--- config.mk ---
export PLATFORM = asap7
export DESIGN_NAME = mips_multicycle_control
export DESIGN_NICKNAME = d
export VERILOG_FILES = /design/src/rtl/mips_multicycle_control.sv
export SDC_FILE = /design/constraint.sdc
export NUM_CORES = 1
export LEC_CHECK = 0
export ABC_AREA = 1
export BUFFER_PORTS_ARGS = -buffer_cell BUFx2_ASAP7_75t_R
export CORE_ASPECT_RATIO = 1.2
export CORE_UTILIZATION = 45
export CORNER = TC
export CTS_BUF_LIST = BUFx8_ASAP7_75t_R BUFx16f_ASAP7_75t_R
export DETAILED_ROUTE_END_ITERATION = 10
export PLACE_DENSITY = 0.72
export SLEW_MARGIN = 40
export SYNTH_ARGS = -nofsm -noshare
export SYNTH_HDL_FRONTEND = slang
export SYNTH_SLANG_ARGS = --single-unit
--- constraint.sdc ---
# times in ps, capacitances in fF
create_clock -name clk -period 310 [get_ports clk]
set_input_delay 62 -clock clk [delete_from_list [all_inputs] [get_ports clk]]
set_output_delay 62 -clock clk [all_outputs]
set_load 5 [all_outputs]
--- src/rtl/mips_multicycle_control.sv ---
// Main control FSM for the multicycle MIPS datapath: sequences fetch/decode/execute/
// memory/writeback with a MemReady wait on every memory access and flags bad opcodes.
module mips_multicycle_control #(
  parameter logic [5:0] OP_LW    = 6'b100011,
  parameter logic [5:0] OP_SW    = 6'b101011,
  parameter logic [5:0] OP_RTYPE = 6'b000000,
  parameter logic [5:0] OP_BEQ   = 6'b000100,
  parameter logic [5:0] OP_ADDI  = 6'b001000,
  parameter logic [5:0] OP_J     = 6'b000010
) (
  input  logic       clk,
  input  logic       rst_n,
  input  logic [5:0] Op,
  input  logic       Zero,
  input  logic       MemReady,
  output logic       MemRead,
  output logic       MemWrite,
  output logic       IRWrite,
  output logic       IorD,
  output logic       RegDst,
  output logic       MemtoReg,
  output logic       RegWrite,
  output logic       AluSrcA,
  output logic [1:0] AluSrcB,
  output logic [1:0] AluOp,
  output logic [1:0] PCSrc,
  output logic       PCEn,
  output logic       Illegal
);

  typedef enum logic [3:0] {
    FETCH   = 4'd0,
    DECODE  = 4'd1,
    MEMADR  = 4'd2,
    MEMRD   = 4'd3,
    MEMWB   = 4'd4,
    MEMWR   = 4'd5,
    RTYPEEX = 4'd6,
    RTYPEWB = 4'd7,
    BEQEX   = 4'd8,
    ADDIEX  = 4'd9,
    ADDIWB  = 4'd10,
    JEX     = 4'd11
  } state_t;

  state_t     state, state_nxt;
  logic       mem_read_c, mem_write_c, ir_write_c, iord_c, reg_dst_c;
  logic       mem_to_reg_c, reg_write_c, alu_src_a_c, pc_write_c, branch_c, illegal_c;
  logic [1:0] alu_src_b_c, alu_op_c, pc_src_c;

  always_ff @(posedge clk or negedge rst_n) begin
    if (!rst_n) state <= FETCH;
    else        state <= state_nxt;
  end

  // Next-state and Moore output decode; MemReady/Zero only qualify enables.
  always_comb begin
    state_nxt    = state;
    mem_read_c   = 1'b0;
    mem_write_c  = 1'b0;
    ir_write_c   = 1'b0;
    iord_c       = 1'b0;
    reg_dst_c    = 1'b0;
    mem_to_reg_c = 1'b0;
    reg_write_c  = 1'b0;
    alu_src_a_c  = 1'b0;
    alu_src_b_c  = 2'b00;
    alu_op_c     = 2'b00;
    pc_src_c     = 2'b00;
    pc_write_c   = 1'b0;
    branch_c     = 1'b0;
    illegal_c    = 1'b0;
    case (state)
      FETCH: begin
        mem_read_c  = 1'b1;
        alu_src_b_c = 2'b01;
        ir_write_c  = MemReady;
        pc_write_c  = MemReady;
        if (MemReady) state_nxt = DECODE;
      end
      DECODE: begin
        alu_src_b_c = 2'b11;
        if (Op == OP_LW || Op == OP_SW) state_nxt = MEMADR;
        else if (Op == OP_RTYPE)        state_nxt = RTYPEEX;
        else if (Op == OP_BEQ)          state_nxt = BEQEX;
        else if (Op == OP_ADDI)         state_nxt = ADDIEX;
        else if (Op == OP_J)            state_nxt = JEX;
        else begin
          state_nxt = FETCH;
          illegal_c = 1'b1;
        end
      end
      MEMADR: begin
        alu_src_a_c = 1'b1;
        alu_src_b_c = 2'b10;
        state_nxt   = (Op == OP_LW) ? MEMRD : MEMWR;
      end
      MEMRD: begin
        mem_read_c = 1'b1;
        iord_c     = 1'b1;
        if (MemReady) state_nxt = MEMWB;
      end
      MEMWB: begin
        mem_to_reg_c = 1'b1;
        reg_write_c  = 1'b1;
        state_nxt    = FETCH;
      end
      MEMWR: begin
        mem_write_c = 1'b1;
        iord_c      = 1'b1;
        if (MemReady) state_nxt = FETCH;
      end
      RTYPEEX: begin
        alu_src_a_c = 1'b1;
        alu_op_c    = 2'b10;
        state_nxt   = RTYPEWB;
      end
      RTYPEWB: begin
        reg_dst_c   = 1'b1;
        reg_write_c = 1'b1;
        state_nxt   = FETCH;
      end
      BEQEX: begin
        alu_src_a_c = 1'b1;
        alu_op_c    = 2'b01;
        pc_src_c    = 2'b01;
        branch_c    = 1'b1;
        state_nxt   = FETCH;
      end
      ADDIEX: begin
        alu_src_a_c = 1'b1;
        alu_src_b_c = 2'b10;
        state_nxt   = ADDIWB;
      end
      ADDIWB: begin
        reg_write_c = 1'b1;
        state_nxt   = FETCH;
      end
      JEX: begin
        pc_src_c   = 2'b10;
        pc_write_c = 1'b1;
        state_nxt  = FETCH;
      end
      default: state_nxt = FETCH;
    endcase
  end

  // Reset gates every output so an in-flight write is killed the moment rst_n falls.
  assign MemRead  = rst_n & mem_read_c;
  assign MemWrite = rst_n & mem_write_c;
  assign IRWrite  = rst_n & ir_write_c;
  assign IorD     = rst_n & iord_c;
  assign RegDst   = rst_n & reg_dst_c;
  assign MemtoReg = rst_n & mem_to_reg_c;
  assign RegWrite = rst_n & reg_write_c;
  assign AluSrcA  = rst_n & alu_src_a_c;
  assign AluSrcB  = rst_n ? alu_src_b_c : 2'b00;
  assign AluOp    = rst_n ? alu_op_c    : 2'b00;
  assign PCSrc    = rst_n ? pc_src_c    : 2'b00;
  assign PCEn     = rst_n & (pc_write_c | (branch_c & Zero));
  assign Illegal  = rst_n & illegal_c;

endmodule
==> flow_summary.toml, run 1 <==
[cts]
cts_tree = "done"
insertion_delay_ps = 40
clockBufferDepth = 2
clockRootBuffer = "BUFx8"
cts_sinks = 4
htreeDepth = 1
cts_buffers = 3
clkTransAtPathRegs_ps = 9

[route]
vias_per_cell = 5.19
drt_iter0_drc = 4
wl_m4_um = 20
wl_m3_um = 121
final_antenna_net_count = 0
wirelength_um = 219
m2Wirelength_um = 69
wl_per_cell_um = 1.23
routed-via-count = 924
drc = 0
firstDrtPassIters = 2

[placement]
dp_hpwl_um = 180
portBuffers = 25
placed_area_um2 = 14.0
place.gp.congestion = 0.514
dp_cells = 162

[logic_synthesis]
ys.flop_type = "DFFASRHQNx1"
syn_area_um2 = 10.9
synth-seq-cells = 4
syn_inst = 95
netlist_top_cells_area = "DFFASRHQNx1, NOR2x1, NAND2x1, NAND2x2, NOR2x2"
synth.avg_cell_area_um2 = 0.114
asyncSetResetFlopFracSynth_pct = 100
synth_top_area_share_pct = 14.0
synth_warnings = 1
yosysMostFrequentCell = "NOR2x1"
synth_cell_type_count = 30
synthTopCellsByCount = "NOR2x1, NAND2x1, NAND2x2, OAI21x1, NOR2x2"
yosysTopAreaCell = "DFFASRHQNx1"
ys_seq_area_share_pct = 14.0

[critical_path]
critPathTopFamily = "simple AND/OR/NAND/NOR gates"
max_stage_delay_ps = 77
endpoint_kind = "output pin"
worstPathMaxFanout = 5
crit_type = "register to output pin"
critPathBufInv = 2
cpMaxStageDelayCell = "DFFASRHQNx1"
path_common_cell = "NOR2x2"
worst_ep_required_time_ps = 248
path_cells = "INVx2 > NOR2x2 > NAND2x2 > NOR2x2 > OR3x1 > BUFx3"
setup.worst_path.start_class = "register"
cp.arrival_ps = 252

[global_routing]
globalRouteTotalUtil_pct = 6.23
grt_pass1_wl_um = 385
grt_max_degree = 15
grt_overflow = 0
grt_pass1_vias = 953

[timing]
setup_viol = 3
finalHoldViolations = 0
worst_pin_slew_ps = 65.5
relSlewSlack_pct = 79.5
finalSetupTns_ps = -7.05
fin_ws_ps = -3.70
slew_viol_final = 0
final.setup_skew_ps = 0.577
clock.fmax_mhz = 3190
finalCritPeriodShare_pct = 101
min_period_ps = 314
rsz0062_at_grt = "yes"
hold_ws_ps = 26.6

[final_layout]
top_register = "state"
postLayoutCellArea_um2 = 16.2
largest_register_ffs = 4
nets = 152
reg_top3 = "state x4"
drive_gt1_share_pct = 53.6
areaGrowthSynthToFinish_pct = 49.3
final_cells = 178
diodes = 0

[flow_run]
cap_viol_max_count = 0

[die]
ios = 26
dieArea_um2 = 47.9
std_cell_rows = 19
die_h_um = 7.38
chipWidth_um = 6.48
initial_core_util_pct = 47.8
core_um2 = 22.7

[power_and_ir_drop]
power.density_nw_per_um2 = 15300
vdd.ir_drop.worst_v = 0.00588
p_leak_nw = 16.3

[status]
status = "complete, but fails checks"
violations = "setup timing"

[hold_path]
worstHoldPathType = "primary input to asynchronous set/reset pin"
path summary, 6_finish.rpt:
kind,start,end,cells after the start,slack (ps)
setup / recovery,state[3]$_DFFE_PN0P_,RegWrite,6,-4
hold / removal,rst_n,state[0]$_DFFE_PN0P_,1,27
setup reg to reg,state[3]$_DFFE_PN0P_,state[2]$_DFFE_PN0P_,8,63
hold reg to reg,state[0]$_DFFE_PN0P_,state[1]$_DFFE_PN0P_,3,99
max in group asynchronous,rst_n,state[2]$_DFFE_PN0P_,1,269
min in group clk,MemReady,state[1]$_DFFE_PN0P_,3,58
area by class of cell:
cell class,count,area (um^2)
clock buffer,3,0.525
fill,124,6.50
inverter,10,0.583
multi-input combinational,77,8.60
sequential,4,1.52
tap,38,1.11
tie,4,0.175
timing repair buffer,42,3.70
cells in the final DEF, fill, tap and decap left out, types with 2 or more instances in the layout:
cell type / Yosys / layout
NOR2x2: 5 / 5
NAND3x1: 3 / 3
NAND2x2: 6 / 9
AND3x1: 4 / 4
BUFx2: 2 / 18
BUFx6f: 1 / 5
OAI21x1: 6 / 6
AND2x4: 3 / 3
TIEHIx1: 1 / 4
BUFx3: 0 / 19
BUFx8: 0 / 3
NAND2x1: 13 / 10
NOR3x1: 2 / 2
INVx3: 2 / 2
AOI21x1: 4 / 4
AND4x1: 2 / 2
OR3x1: 2 / 2
AND2x2: 2 / 2
INVx2: 3 / 3
DFFASRHQNx1: 4 / 4
INVx1: 4 / 4
NOR2x1: 15 / 15
AO21x1: 2 / 2
per-stage QoR:
step	power [mW]	util [%]	setup WS, ps
after global routing	0.257	71.4	-8.52
after floorplan	0.149	-	37.5
after CTS	0.235	69.5	-2.71
after global placement	0.170	61.6	15.5
final	0.248	71.4	-3.70
after detailed placement	0.170	61.6	12.1
power breakdown:
| group | switching, mW | leakage [nW] | internal (mW) |
|---|---|---|---|
| Clock | 0.00691 | 0.716 | 0.0325 |
| Combinational | 0.103 | 14.9 | 0.0836 |
| Sequential | 0.00408 | 0.610 | 0.0182 |
metal layers:
metal	global-route usage (%)	vias to the layer above	share of wire [%]
M4	2.55	11	9.1
M2	10.4	482	32
M1	-	397	-
M6	0	0	0
M5	2.24	0	3.7
M7	0	-	0
M3	14.9	34	55
repair_timing:
action | 4_1_cts | 5_1_grt
pin swaps | 4 | 7
setup endpoints to repair | 4 | 7
resized for setup | 11 | 3
hold buffers | 0 | 0
setup buffers | 9 | 4
worst register-to-register path, stage by stage, from the launching register on:
cell	delay, ps
DFFASRHQNx1	77
INVx2	26
NOR2x2	25
BUFx3	28
NAND2x2	16
NAND2x2	13
NAND2x1	16
OAI21x1	18
NAND2x2	12
cells by family (layout without fill, tap and decap cells):
family,count (synthesis),count (layout),synth area share [%]
AO/OA/AOI/OAI,15,15,15.7
buffers and inverters,13,55,8.05
flip-flops,4,4,14.0
other,1,4,0.403
AND/OR/NAND/NOR,62,62,61.9
No activity file was read; power rests on OpenSTA's default activity.
==> run 2, diff against run 1 <==
--- a/config.mk
+++ b/config.mk
@@ -5,14 +5,14 @@
 export SDC_FILE = /design/constraint.sdc
 export NUM_CORES = 1
 export LEC_CHECK = 0
-export ABC_AREA = 1
 export BUFFER_PORTS_ARGS = -buffer_cell BUFx2_ASAP7_75t_R
 export CORE_ASPECT_RATIO = 1.2
+export CORE_MARGIN = 1.5
 export CORE_UTILIZATION = 45
 export CORNER = TC
 export CTS_BUF_LIST = BUFx8_ASAP7_75t_R BUFx16f_ASAP7_75t_R
 export DETAILED_ROUTE_END_ITERATION = 10
-export PLACE_DENSITY = 0.72
+export PLACE_DENSITY = 0.76
 export SLEW_MARGIN = 40
 export SYNTH_ARGS = -nofsm -noshare
 export SYNTH_HDL_FRONTEND = slang
==> constraint.sdc (replaced) <==
# times in ps, capacitances in fF
create_clock -name clk -period 250 [get_ports clk]
set_input_delay 50 -clock clk [delete_from_list [all_inputs] [get_ports clk]]
set_output_delay 50 -clock clk [all_outputs]
set_load 5 [all_outputs]
==> run 2 against run 1 <==
  * The run still ends with setup timing unresolved
  * Design area increased by 3.4%
  * Sequential power increased by 31%
  * Final cell count decreased by 1.7%
  * Synthesized area decreased by 13%
  * Clock skew decreased by 0.18 ps
  * Sequential share of layout area decreased by 0.31 points
  * Routed wire length increased by 21%
  * Non-clock buffer count increased by 14
  * Critical endpoint unchanged
==> flow_summary.toml, run 2 <==
[status]
status = "complete, but fails checks"
violations = "setup timing"

[power_and_ir_drop]
p_leak_nw = 18.6
vdd.ir_drop.worst_v = 0.00854
power.density_nw_per_um2 = 19800

[critical_path]
path_cells = "BUFx6f > AND2x2 > AND2x2 > AO21x1 > BUFx3"
worstPathMaxFanout = 8
endpoint_kind = "output pin"
path_common_cell = "AND2x2"
critPathBufInv = 2
cp.arrival_ps = 233
crit_type = "register to output pin"
max_stage_delay_ps = 68
worst_ep_required_time_ps = 200
setup.worst_path.start_class = "register"
cpMaxStageDelayCell = "DFFASRHQNx1"
critPathTopFamily = "flip-flops"

[die]
core_um2 = 20.2
chipWidth_um = 7.18
ios = 26
initial_core_util_pct = 46.6
die_h_um = 8.01
std_cell_rows = 18
dieArea_um2 = 57.5

[logic_synthesis]
synth-seq-cells = 4
synth_cell_type_count = 32
asyncSetResetFlopFracSynth_pct = 100
yosysTopAreaCell = "DFFASRHQNx1"
synth.avg_cell_area_um2 = 0.112
synth_warnings = 1
syn_inst = 84
ys_seq_area_share_pct = 16.1
synth_top_area_share_pct = 16.1
synthTopCellsByCount = "AND2x2, AND3x1, AO21x1"
syn_area_um2 = 9.42
netlist_top_cells_area = "DFFASRHQNx1, AND2x2, AND3x1, AO21x1, OA21x2"
ys.flop_type = "DFFASRHQNx1"

[final_layout]
areaGrowthSynthToFinish_pct = 78.0
top_register = "state"
final_common_cell = "BUFx3"
fill_cells = 88
nets = 151
diodes = 0
postLayoutCellArea_um2 = 16.8
final_util_pct = 83.0
largest_register_ffs = 4
drive_gt1_share_pct = 63.3
final_cells = 175
reg_top3 = "state x4"
layout_common_cells = "BUFx3, BUFx6f, BUFx2, AO21x1"

[timing]
worst_pin_slew_ps = 55.6
hold_ws_ps = 28.8
fin_ws_ps = -32.9
finalCritPeriodShare_pct = 113
clock.fmax_mhz = 3530
setup_viol = 15
finalHoldViolations = 0
relSlewSlack_pct = 82.6
final.setup_skew_ps = 0.400
rsz0062_at_grt = "yes"
slew_viol_final = 0
min_period_ps = 283

[cts]
cts_tree = "done"
ctsHoldBuffers = 0
insertion_delay_ps = 40
clockBufferDepth = 2
htreeDepth = 1
clkTransAtPathRegs_ps = 9
cts_sinks = 4
clockRootBuffer = "BUFx8"
cts_buffers = 3

[placement]
placed_area_um2 = 13.9
place.gp.congestion = 0.542
dp_hpwl_um = 195
dp_cells = 160
pre_cts_ws_ps = -12.0
portBuffers = 25

[flow_run]
cap_viol_max_count = 0

[route]
routed-via-count = 1013
drt_iter0_drc = 21
firstDrtPassIters = 3
wl_per_cell_um = 1.52
drc = 0
vias_per_cell = 5.79
wirelength_um = 266
final_antenna_net_count = 0

[hold_path]
worstHoldPathType = "primary input to asynchronous set/reset pin"

[global_routing]
grt_pass1_vias = 1024
grt_pass1_wl_um = 437
globalRouteTotalUtil_pct = 5.80
grt_max_degree = 10
grt_overflow = 0
==> run 2: layer usage <==
layer  part of all wire, %  routed length (um)  global-route usage, %  up-vias
M5                     3.8                  10                   2.61        0
M3                      53                 141                   13.3       56
M1                       -                   -                      -      412
M2                      34                  91                   10.3      533
M6                       0                   0                      0        0
M7                       0                   0                      0        -
M4                     8.3                  22                   1.54       12
==> run 2: what timing repair did <==
item,CTS,global route
gates cloned,0,0
resized for setup,38,8
pin swaps,7,2
endpoints found under the setup margin,15,16
setup buffers,9,3
==> run 2: kinds of logic after synthesis <==
kind of cell | after synthesis | share of synthesized area, %
simple gates | 39 | 40.6
xor+xnor | 3 | 5.42
other cells | 1 | 0.464
buf+inv | 13 | 9.13
compound gates | 24 | 28.3
flops | 4 | 16.1
==> run 2: path summary, 6_finish.rpt <==
kind | startpoint | slack (ps) | to | depth (start not counted)
max | state[1]$_DFFE_PN0P_ | -33 | RegWrite | 5
min | rst_n | 29 | state[3]$_DFFE_PN0P_ | 2
max reg2reg | state[0]$_DFFE_PN0P_ | 7 | state[2]$_DFFE_PN0P_ | 6
min reg2reg | state[3]$_DFFE_PN0P_ | 102 | state[3]$_DFFE_PN0P_ | 2
max in group asynchronous | rst_n | 205 | state[0]$_DFFE_PN0P_ | 2
min in group clk | Op[4] | 61 | state[3]$_DFFE_PN0P_ | 4
==> run 2: per-stage QoR <==
stage	TNS [ps]	power, mW
after floorplan	-0.414	0.166
after global placement	-9.57	0.220
after detailed placement	-12.0	0.222
after CTS	-308	0.311
after global routing	-392	0.344
final	-312	0.333
==> run 2: cell type report <==
type | count | area (um^2) | share of cell area [%]
inverter | 6 | 0.350 | 2.09
clock buffer | 3 | 0.525 | 3.13
tie | 4 | 0.175 | 1.04
multi-input combinational | 66 | 7.52 | 44.9
sequential | 4 | 1.52 | 9.04
tap | 36 | 1.05 | 6.26
timing repair buffer | 56 | 5.63 | 33.6
==> run 2: power breakdown <==
| part | internal (mW) | switching, mW |
|---|---|---|
| combinational | 0.141 | 0.114 |
| sequential | 0.0227 | 0.00647 |
| clock | 0.0403 | 0.00843 |
